$ cat src/rtl/prueba_1_ascensor.sv
// prueba_1_ascensor: self-running 4-floor elevator demo.
// A clock divider produces clk_nuevo and a one-cycle tick on each of its
// rising edges. A two-state FSM (OPEN/MOVE), advancing only on tick, shuttles
// the car 0->3->0 forever and opens the doors at stop floors.
// Optional feature macro: ASC_STOP_ALL_EN (floors 1 and 2 become stop floors).
// The FSM state is visible through state_andando (1 = MOVE).
module prueba_1_ascensor #(
  parameter int CLK_DIV      = 2,
  parameter int DOOR_TICKS   = 2,
  parameter int TRAVEL_TICKS = 2
) (
  input  logic       clk,
  input  logic       rst_n,
  output logic [1:0] piso,
  output logic [1:0] direccion,
  output logic       puertas_abiertas,
  output logic       state_andando,
  output logic       clk_nuevo
);

  localparam int CW   = (CLK_DIV > 1) ? $clog2(CLK_DIV) : 1;
  localparam int MAXT = (DOOR_TICKS > TRAVEL_TICKS) ? DOOR_TICKS : TRAVEL_TICKS;
  localparam int TW   = (MAXT > 1) ? $clog2(MAXT) : 1;

  localparam logic [CW-1:0] CNT_LAST    = CW'(CLK_DIV - 1);
  localparam logic [TW-1:0] DOOR_LAST   = TW'(DOOR_TICKS - 1);
  localparam logic [TW-1:0] TRAVEL_LAST = TW'(TRAVEL_TICKS - 1);

  localparam logic [1:0] DIR_STOP = 2'b00;
  localparam logic [1:0] DIR_UP   = 2'b01;
  localparam logic [1:0] DIR_DOWN = 2'b10;

  typedef enum logic { ST_OPEN = 1'b0, ST_MOVE = 1'b1 } state_t;
  typedef enum logic { HD_UP = 1'b0, HD_DOWN = 1'b1 } heading_t;

  logic [CW-1:0] r_cnt;
  logic          r_clk_nuevo;
  state_t        r_state;
  heading_t      r_heading;
  logic [TW-1:0] r_timer;
  logic [1:0]    r_piso;
  logic [1:0]    r_direccion;
  logic          r_puertas;
  logic          r_andando;

  logic          w_div_wrap;
  logic          w_tick;
  logic [1:0]    w_next_piso;
  heading_t      w_next_heading;
  logic          w_stop_floor;

  assign w_div_wrap = (r_cnt == CNT_LAST);
  // Tick is the clk edge on which clk_nuevo rises.
  assign w_tick     = w_div_wrap && !r_clk_nuevo;

  assign w_next_piso = (r_heading == HD_UP) ? (r_piso + 2'd1) : (r_piso - 2'd1);

  // Heading flips only at the ends of the shaft, so piso never wraps.
  assign w_next_heading = (w_next_piso == 2'd3) ? HD_DOWN :
                          (w_next_piso == 2'd0) ? HD_UP   : r_heading;

`ifdef ASC_STOP_ALL_EN
  assign w_stop_floor = 1'b1;
`else
  assign w_stop_floor = (w_next_piso == 2'd0) || (w_next_piso == 2'd3);
`endif

  // Divider: counts 0..CLK_DIV-1 and toggles clk_nuevo on every wrap.
  always_ff @(posedge clk or negedge rst_n) begin
    if (!rst_n) begin
      r_cnt       <= '0;
      r_clk_nuevo <= 1'b0;
    end else if (w_div_wrap) begin
      r_cnt       <= '0;
      r_clk_nuevo <= ~r_clk_nuevo;
    end else begin
      r_cnt <= r_cnt + CW'(1);
    end
  end

  // Elevator FSM with registered outputs; advances only on tick.
  always_ff @(posedge clk or negedge rst_n) begin
    if (!rst_n) begin
      r_state     <= ST_OPEN;
      r_heading   <= HD_UP;
      r_timer     <= '0;
      r_piso      <= 2'd0;
      r_direccion <= DIR_STOP;
      r_puertas   <= 1'b1;
      r_andando   <= 1'b0;
    end else if (w_tick) begin
      case (r_state)
        ST_OPEN: begin
          if (r_timer < DOOR_LAST) begin
            r_timer <= r_timer + TW'(1);
          end else begin
            r_timer     <= '0;
            r_state     <= ST_MOVE;
            r_puertas   <= 1'b0;
            r_andando   <= 1'b1;
            r_direccion <= (r_heading == HD_UP) ? DIR_UP : DIR_DOWN;
          end
        end
        ST_MOVE: begin
          if (r_timer < TRAVEL_LAST) begin
            r_timer <= r_timer + TW'(1);
          end else begin
            r_timer   <= '0;
            r_piso    <= w_next_piso;
            r_heading <= w_next_heading;
            if (w_stop_floor) begin
              r_state     <= ST_OPEN;
              r_puertas   <= 1'b1;
              r_andando   <= 1'b0;
              r_direccion <= DIR_STOP;
            end else begin
              r_direccion <= (w_next_heading == HD_UP) ? DIR_UP : DIR_DOWN;
            end
          end
        end
      endcase
    end
  end

  assign piso             = r_piso;
  assign direccion        = r_direccion;
  assign puertas_abiertas = r_puertas;
  assign state_andando    = r_andando;
  assign clk_nuevo        = r_clk_nuevo;

endmodule

$ cat config.mk
export PLATFORM = ihp-sg13g2
export DESIGN_NAME = prueba_1_ascensor
export DESIGN_NICKNAME = d
export VERILOG_FILES = /design/src/rtl/prueba_1_ascensor.sv
export SDC_FILE = /design/constraint.sdc
export NUM_CORES = 1
export LEC_CHECK = 0
export BUFFER_PORTS_ARGS = -buffer_cell sg13g2_buf_1
export CAP_MARGIN = 15
export CORE_AREA = 20 20 83 86
export CTS_BUF_LIST = sg13g2_buf_4 sg13g2_buf_8 sg13g2_buf_16
export CTS_CLUSTER_DIAMETER = 50
export DETAILED_ROUTE_END_ITERATION = 10
export DIE_AREA = 0 0 103 106
export GPL_TIMING_DRIVEN = 0
export PLACE_DENSITY = 0.51
export SLEW_MARGIN = 20
export SYNTH_ARGS = -nofsm -noshare
export SYNTH_HDL_FRONTEND = slang
export SYNTH_SLANG_ARGS = --single-unit
$ cat constraint.sdc
create_clock -name clk -period 0.8 [get_ports clk]
set_input_delay 0.04 -clock clk [delete_from_list [all_inputs] [get_ports clk]]
set_output_delay 0.04 -clock clk [all_outputs]
set_load 0.03 [all_outputs]
==> results of run 1 <==
==> metrics by stage <==
| step | utilization [%] | power [mW] | area (µm²) | setup slack [ns] | std cells |
|---|---|---|---|---|---|
| finish | 27.4 | 0.972 | 1030 | 0.00597 | 58 |
| global route | 27.4 | 0.999 | 1030 | -0.0173 | 58 |
| CTS | 27.4 | 0.979 | 1030 | -0.00438 | 58 |
| detailed placement | 25.0 | 0.712 | 943 | -0.128 | 51 |
| global placement | 24.6 | 0.710 | 929 | 0.0338 | 49 |
| floorplan | - | 0.703 | 871 | 0.0282 | 41 |
==> power by group <==
part / switching (mW) / internal (mW) / total (mW)
sequential: 0 / 0.698 / 0.698
clock: 0.123 / 0.142 / 0.265
combinational: 0.00738 / 0.00151 / 0.00889
==> flip-flops by register name, indices dropped and copies added (netlist names) <==
register	flops
r_state	1
clk_nuevo	1
puertas_abiertas	1
r_cnt	1
state_andando	1
direccion	2
r_heading	1
r_timer	1
piso	2
==> layout make-up <==
class	instances	area [µm²]
clock buffers	3	43.5
repair buffers	13	111
clock inverters	1	5.44
fillers	265	2740
inverters	5	27.2
multi-input cells	24	288
plain buffers	1	14.5
flip-flops and latches	11	544
==> worst paths after layout <==
check                                   from  slack (ns)               end
worst max-delay path               clk_nuevo       0.006           r_state
worst min-delay path                   rst_n         0.1     state_andando
worst max register to register     clk_nuevo       0.006           r_state
worst min register to register  direccion[1]        0.29      direccion[1]
max in group asynchronous              rst_n        0.39  puertas_abiertas
min in group clk                direccion[1]        0.29      direccion[1]
==> worst max-delay path, stage by stage, from the launching register on <==
cell and delay (ns):
dfrbpq_2 0.19, nand3b_1 0.10, buf_4 0.09, buf_8 0.08
nand2b_2 0.11, a21o_1 0.11
==> placed cells by master, fill, tap and decap left out <==
cell / netlist / layout
a21o_1: 3 / 3
a21oi_1: 1 / 1
buf_1: 0 / 12
buf_4: 1 / 4
buf_8: 0 / 1
dfrbpq_1: 11 / 8
dfrbpq_2: 0 / 3
inv_1: 5 / 6
mux2_2: 1 / 1
nand2_1: 1 / 1
nand2b_1: 1 / 1
nand2b_2: 1 / 1
nand3_1: 1 / 1
nand3b_1: 1 / 1
nor2_1: 2 / 2
nor3_2: 1 / 1
o21ai_1: 4 / 4
or4_1: 1 / 1
xnor2_1: 4 / 4
xor2_1: 2 / 2
==> timing repair <==
item	4_1_cts	5_1_grt
setup buffers	3	0
setup endpoints to repair	6	4
resized for setup	5	0
hold buffers	0	0
pin swaps	4	0
==> cell families (layout without fill, tap and decap cells) <==
logic type                count (synthesis)  after routing
and+or+nand+nor                           9              9
xor gates and xnor gates                  6              6
muxes                                     1              1
AOI/OAI and AO/OA                         8              8
DFF                                      11             11
buffers and inverters                     6             23
==> routing by layer <==
layer   vias to the layer above  global-route usage (%)  routed length (µm)
Metal4                        0                       0                   0
Metal3                        0                    3.19                 658
Metal5                        -                       0                   0
Metal1                      177                       -                   -
Metal2                      155                    4.74                 693
==> results by group, run 1 <==
Run status
  • Status: complete, no violations

Detailed routing
  • # DRC: 0
  • Router iterations before antenna repair: 2
  • Via density: 5.72
  • 1st-iter DRT viols: 10
  • Routed Antenna Nets: 0
  • Vias: 332
  • WL per Instance: 23.3 µm
  • Detailed-route wire length: 1350 µm

Setup path
  • CP startpoint kind: flop
  • Crit Path Class: flop to flop
  • Crit-path max FO: 8
  • Worst Path Required: 0.86 ns
  • Worst reg2reg path depth: 5
  • Critical Path AT: 0.86 ns
  • Worst setup EP type: flop

GRT
  • GRT overflow: 0
  • First-pass GRT wire length: 2200 µm
  • Global Route Usage Sum: 1.93%
  • Largest net degree at the start of global routing: 9
  • Number of global-route vias before repair: 360
  • Initial antenna violation count: 0

Clock network
  • H-Tree Depth: 1
  • Clk buf depth: 2
  • Root Driver: buf_4
  • Clk slew on worst S/H paths: 0.04 ns
  • Clock sink total: 11
  • CTS Buf Count: 3
  • Clk Latency, worst-skew pair: 0.17 ns
  • CTS tree: done

Yosys
  • Leading area contributor after synthesis: dfrbpq_1
  • Syn_area_per_cell: 21.2 µm²
  • Synth Instances: 41
  • Post-synth cell types: 17
  • Synth area leaders: dfrbpq_1 62%, xnor2_1 6.7%, a21o_1 4.4%
  • Largest family of logic cells by synthesized area: simple AND/OR/NAND/NOR gates
  • Count leader, synth: dfrbpq_1
  • #FFs+latches synth: 11
  • Post-synthesis mux area share: 2.30%
  • XOR/XNOR share of the synthesized area: 10.0%
  • Top_reg_cell synth: dfrbpq_1
  • Synth Cell Area: 869 µm²
  • Top cells by count, synth: 11 x dfrbpq_1, 5 x inv_1, 4 x o21ai_1, 4 x xnor2_1, 3 x a21o_1
  • Syn nets: 43
  • Synth top area share: 62.0%
  • Simple-Gate Fraction of Synth Area: 11.3%
  • Seq/Total Area, Yosys: 62.0%
  • Post-synthesis compound-gate area fraction: 9.60%
  • YS warnings: 1

STA
  • Fin Setup TNS: 0 ns
  • RSZ-0062 raised after global routing: true
  • Max Freq: 1.26 GHz
  • Slew Viols, Final: 0
  • Relative slew slack: 90.3%
  • Max-fanout violation count: 0
  • Final hold violation count: 0
  • Final min period: 0.794 ns
  • Final setup violation count: 0
  • Max Clock Skew: 0.00355 ns
  • Final hold slack: 0.0972 ns
  • Actual slew at the worst max-slew pin: 0.243 ns
  • Final Cycle Share: 99.3%

Placed design
  • Hpwl dp: 934 µm
  • Port bufs: 8
  • Placer Congestion: 0.486

Floorplan
  • # IOs: 9
  • Tap Cells: 0
  • Starting Density: 23.0%
  • Die X: 103 µm
  • Die area: 0.0109 mm²
  • Core ar.: 0.00377 mm²
  • Cell Rows: 16
  • Die Y: 106 µm

Power
  • Worst vdd ir: 1.08 mV
  • Power per cell area: 940 mW/mm²
  • Leakage: 175 nW

Final layout
  • Net count, final: 61
  • Ant diodes: 0
  • Layout area overhead: 19.0%
  • Fraction of layout cells with a size suffix above 1: 19.0%

Worst hold path
  • Hold Path Class: input pin to async pin

Flow run
  • MaxCap Viol Count: 0
(Power assumes the default switching activity.)
==> inputs of run 2 (changes only) <==
GPL_TIMING_DRIVEN = 1   (was 0)
MAX_ROUTING_LAYER = Metal4   (was default)
SKIP_CTS_REPAIR_TIMING = 1   (was default)
==> run 2 against run 1 <==
  * Largest cell class unchanged
  * Clock skew shrank 0.0028 ns
  * Die area is the same
  * Critical path type unchanged
  * Count of clock-buffer cells in the layout is the same
  * Highest routed layer unchanged
  * Via count shrank 4.2%
  * Clock power is essentially flat
  * First-iteration DRC count shrank 20%
==> results by group, run 2 (same netlist as run 1, synthesis figures left out) <==
Flow run
  • MaxCap Viol Count: 0 (unchanged)

Setup path
  • Max incr delay on CP: 0.20 ns (about the same)
  • Critical Path AT: 0.82 ns (-0.04 ns)
  • Crit Path Class: flop to flop
  • Crit-path max FO: 7 (-1)
  • CP max stage cell: dfrbpq_2
  • CP startpoint kind: flop
  • Worst R2R Setup Slack: 0.04 ns (+0.03 ns)
  • CP Cell Sequence: nand3b_1 > buf_4 > buf_2 > mux2_2
  • Worst Path Required: 0.86 ns (about the same)
  • Buf/Inv on CP: 2 (unchanged)
  • Worst reg2reg path depth: 4 (-1)
  • Worst setup EP type: flop
  • Delay-heaviest family, CP: flip-flops
  • RR Endpoint: direccion[0]
  • Reg2reg start: clk_nuevo

Detailed routing
  • Detailed-route wire length: 1290 µm (-4.4%)
  • Routed Antenna Nets: 0 (unchanged)
  • Via density: 5.58 (-2.5%)
  • Vias: 318 (-4.2%)
  • WL per Instance: 22.7 µm (-2.8%)
  • # DRC: 0 (unchanged)
  • Router iterations before antenna repair: 2 (unchanged)
  • 1st-iter DRT viols: 8 (-2)

Floorplan
  • Cell Rows: 16 (unchanged)
  • Starting Density: 23.0% (unchanged)
  • # IOs: 9 (unchanged)
  • Die Y: 106 µm (unchanged)
  • Core ar.: 0.00377 mm² (unchanged)
  • Die X: 103 µm (unchanged)
  • Die area: 0.0109 mm² (unchanged)
  • Tap Cells: 0 (unchanged)

Placed design
  • Hpwl dp: 948 µm (+1.4%)
  • Placer Congestion: 0.596 (+23%)
  • Post-Place Setup Slack: 0.0224 ns (+0.150 ns)
  • Port bufs: 8 (unchanged)

STA
  • Max-fanout violation count: 0 (unchanged)
  • RSZ-0062 raised after global routing: false
  • Final Cycle Share: 95.4% (-3.9 points)
  • Actual slew at the worst max-slew pin: 0.147 ns (-0.0957 ns)
  • Relative slew slack: 94.1% (+3.8 points)
  • Max Freq: 1.31 GHz (+4.1%)
  • Final min period: 0.763 ns (-0.0311 ns)
  • Final WS setup: 0.0371 ns (+0.0311 ns)
  • Fin Setup TNS: 0 ns (unchanged)
  • Max Clock Skew: 0.000758 ns (-0.00279 ns)
  • Final setup violation count: 0 (unchanged)
  • Final hold violation count: 0 (unchanged)
  • Slew Viols, Final: 0 (unchanged)

Run status
  • Status: complete, no violations

GRT
  • Number of global-route vias before repair: 339 (-5.8%)
  • Initial antenna violation count: 0 (unchanged)
  • Global Route Usage Sum: 2.72% (+0.79 points)
  • First-pass GRT wire length: 2160 µm (-1.6%)
  • GRT overflow: 0 (unchanged)
  • Largest net degree at the start of global routing: 8 (-1)

Final layout
  • Fillcell total: 272 (+2.6%)
  • Layout area overhead: 16.9%
  • Net count, final: 60 (-1.6%)
  • Fraction of layout cells with a size suffix above 1: 21.1% (+2.1 points)
  • Most frequent cells in the layout: 10 x buf_1, 9 x dfrbpq_1, 6 x inv_1
  • Ant diodes: 0 (unchanged)
  • Commonest non-fill, non-tap cell in the layout: buf_1

Worst hold path
  • Hold Path Class: input pin to async pin

Clock network
  • H-Tree Depth: 1 (unchanged)
  • Clk buf depth: 2 (unchanged)
  • Clk slew on worst S/H paths: 0.04 ns (about the same)
  • CTS tree: done
  • CTS Buf Count: 3 (unchanged)
  • Clk Latency, worst-skew pair: 0.17 ns (about the same)
  • Root Driver: buf_4
  • Clock sink total: 11 (unchanged)

Power
  • Worst vdd ir: 1.59 mV (+47%)
  • Leakage: 173 nW (-0.95%)
  • Power per cell area: 951 mW/mm² (+1.3%)
-- run 2: worst max path at each step --
stage	from	end	slack, ns	depth (start not counted)
6_report	clk_nuevo	direccion[0]	0.04	4
4_1_cts	clk_nuevo	direccion[0]	0.008	4
3_5_place_dp	clk_nuevo	direccion[0]	0.02	4
3_3_place_gp	clk_nuevo	direccion[0]	0.04	4
2_1_floorplan	clk_nuevo	puertas_abiertas	0.03	4
5_1_grt	clk_nuevo	puertas_abiertas	0.004	4
-- run 2: per-layer routing --
metal | wire [µm] | GRT usage [%] | vias up | share of wire, %
Metal4 | 0 | 0 | 0 | 0
Metal2 | 605 | 4.64 | 143 | 47
Metal5 | 0 | - | - | 0
Metal3 | 687 | 3.29 | 0 | 53
Metal1 | - | - | 175 | -
-- run 2: layout make-up --
cell class              instances  area, µm²  area share, %
clock buffers                   3       43.5           4.29
clock inverters                 1       5.44          0.536
inverters                       5       27.2           2.68
multi-input cells              24        292           28.8
flip-flops and latches         11        543           53.4
repair buffers                 13        105           10.4
-- run 2: per-stage QoR --
| stage | power, mW | hold slack, ns | instance area, µm² | utilization (%) | cells |
|---|---|---|---|---|---|
| after floorplan | 0.703 | 0.137 | 871 | - | 41 |
| after global routing | 0.993 | 0.149 | 1020 | 26.9 | 57 |
| after global placement | 0.712 | 0.276 | 953 | 25.2 | 52 |
| after CTS | 0.978 | 0.128 | 1000 | 26.5 | 56 |
| final | 0.967 | 0.136 | 1020 | 26.9 | 57 |
| after detailed placement | 0.712 | 0.274 | 953 | 25.2 | 52 |
-- run 2: power breakdown --
group	total [mW]	internal, mW	switching [mW]
registers	0.695	0.695	0
logic	0.00945	0.00203	0.00742
clock network	0.262	0.142	0.120
==> inputs of run 3 (changes only) <==
MAX_ROUTING_LAYER = default   (was Metal4)
==> run 3 against run 2 <==
  * Critical path depth unchanged
  * Final area unchanged
  * Routed wire length up 0.15%
  * Clock power about the same
  * Clock skew up 0.00084 ns
  * First-iteration DRC count down 25%
  * Core utilization unchanged
  * Largest power group unchanged
==> results by group, run 3 (same netlist as run 1, synthesis figures left out) <==
Clock network
  • Clock sink total: 11 (unchanged)
  • Root Driver: buf_4
  • H-Tree Depth: 1 (unchanged)
  • CTS Buf Count: 3 (unchanged)
  • CTS tree: done
  • Clk Latency, worst-skew pair: 0.17 ns (about the same)
  • Clk slew on worst S/H paths: 0.04 ns (about the same)
  • Clk buf depth: 2 (unchanged)

GRT
  • Global Route Usage Sum: 1.94% (-0.78 points)
  • First-pass GRT wire length: 2160 µm (unchanged)
  • Number of global-route vias before repair: 333 (-1.8%)
  • Initial antenna violation count: 0 (unchanged)
  • Largest net degree at the start of global routing: 8 (unchanged)
  • GRT overflow: 0 (unchanged)

Detailed routing
  • Routed Antenna Nets: 0 (unchanged)
  • Vias: 318 (unchanged)
  • # DRC: 0 (unchanged)
  • Via density: 5.58 (unchanged)
  • 1st-iter DRT viols: 6 (-2)
  • WL per Instance: 22.7 µm (+0.15%)
  • Detailed-route wire length: 1290 µm (+0.15%)
  • Router iterations before antenna repair: 2 (unchanged)

Run status
  • Status: complete, no violations

Floorplan
  • Core ar.: 0.00377 mm² (unchanged)
  • Die X: 103 µm (unchanged)
  • # IOs: 9 (unchanged)
  • Die Y: 106 µm (unchanged)
  • Starting Density: 23.0% (unchanged)
  • Tap Cells: 0 (unchanged)
  • Cell Rows: 16 (unchanged)
  • Die area: 0.0109 mm² (unchanged)

STA
  • Fin Setup TNS: 0 ns (unchanged)
  • Max Clock Skew: 0.00160 ns (+0.000841 ns)
  • Final min period: 0.762 ns (-0.00125 ns)
  • Final setup violation count: 0 (unchanged)
  • Final WS setup: 0.0384 ns (+0.00125 ns)
  • RSZ-0062 raised after global routing: false
  • Max-fanout violation count: 0 (unchanged)
  • Actual slew at the worst max-slew pin: 0.147 ns (-0.000000715 ns)
  • Max Freq: 1.31 GHz (+0.16%)
  • Final Cycle Share: 95.2% (-0.16 points)
  • Relative slew slack: 94.1% (about the same)
  • Slew Viols, Final: 0 (unchanged)
  • Final hold violation count: 0 (unchanged)

Final layout
  • Ant diodes: 0 (unchanged)
  • Net count, final: 60 (unchanged)
  • Layout area overhead: 16.9% (unchanged)
  • Commonest non-fill, non-tap cell in the layout: buf_1
  • Fraction of layout cells with a size suffix above 1: 21.1% (unchanged)
  • Final core occ: 26.9% (unchanged)
  • Most frequent cells in the layout: 10 x buf_1, 9 x dfrbpq_1, 6 x inv_1
  • Fillcell total: 272 (unchanged)

Placed design
  • Post-Place Setup Slack: 0.0224 ns (unchanged)
  • Hpwl dp: 948 µm (unchanged)
  • Placer Congestion: 0.485 (-19%)
  • Port bufs: 8 (unchanged)

Setup path
  • Worst reg2reg path depth: 4 (unchanged)
  • Crit-path max FO: 7 (unchanged)
  • RR Endpoint: direccion[0]
  • Worst R2R Setup Slack: 0.04 ns (about the same)
  • Reg2reg start: clk_nuevo
  • Critical Path AT: 0.82 ns (about the same)
  • Crit Path Class: flop to flop
  • Worst Path Required: 0.86 ns (about the same)
  • CP startpoint kind: flop
  • Crit path launch: clk_nuevo
  • Worst setup EP type: flop

Worst hold path
  • Hold Path Class: input pin to async pin

Power
  • Comb power frac: 1.0% (about the same)
  • P_sw: 0.125 mW (-1.7%)
  • Worst vdd ir: 1.59 mV (about the same)
  • Internal power: 0.839 mW (about the same)
  • Leakage: 173 nW (unchanged)
  • Flop pwr share: 72.1% (+0.2 points)
  • Switching Fraction: 13.0% (-0.19 points)
  • Clk pwr share: 26.9% (-0.2 points)
  • Power per cell area: 949 mW/mm² (-0.22%)

Flow run
  • MaxCap Viol Count: 0 (unchanged)
==> run 3: power by group through the flow <==
| stage | Combinational, mW | Sequential, mW | Clock [mW] |
|---|---|---|---|
| CTS | 0.00958 | 0.695 | 0.274 |
| finish | 0.00934 | 0.696 | 0.260 |
| floorplan | 0.00000445 | 0.703 | 0 |
| global placement | 0.00918 | 0.703 | 0 |
| detailed placement | 0.00934 | 0.703 | 0 |
| global route | 0.0107 | 0.694 | 0.288 |
==> run 3: area by class of cell <==
cell class	count	area (µm²)	share of cell area [%]
Sequential cell	11	543	53.4
Multi-Input combinational cell	24	292	28.8
Timing Repair Buffer	13	105	10.4
Clock buffer	3	43.5	4.29
Inverter	5	27.2	2.68
Clock inverter	1	5.44	0.536
==> run 3: worst max-delay path, cell delays in order (launching register included) <==
cell and delay, ns:
dfrbpq_2 0.20, nand3b_1 0.08, buf_4 0.11, buf_2 0.09, mux2_2 0.17
==> run 3: worst max path at each step <==
stage / depth (start not counted) / slack, ns / end
floorplan: 4 / 0.03 / puertas_abiertas
CTS: 4 / 0.008 / direccion[0]
global placement: 4 / 0.04 / direccion[0]
global route: 4 / 0.004 / puertas_abiertas
detailed placement: 4 / 0.02 / direccion[0]
finish: 4 / 0.04 / direccion[0]
==> run 3: per-layer routing <==
metal	wire, µm	vias to the layer above	GRT usage [%]
Metal5	0	-	0
Metal4	5	0	0
Metal3	682	2	3.29
Metal2	606	140	4.64
Metal1	-	176	-
==> run 3: per-stage QoR <==
step           power [mW]  hold slack (ns)  cells  cell area [µm²]
2_1_floorplan       0.703            0.137     41              871
3_3_place_gp        0.712            0.276     52              953
3_5_place_dp        0.712            0.274     52              953
4_1_cts             0.978            0.128     56             1000
5_1_grt             0.993            0.149     57             1020
6_report            0.965            0.132     57             1020
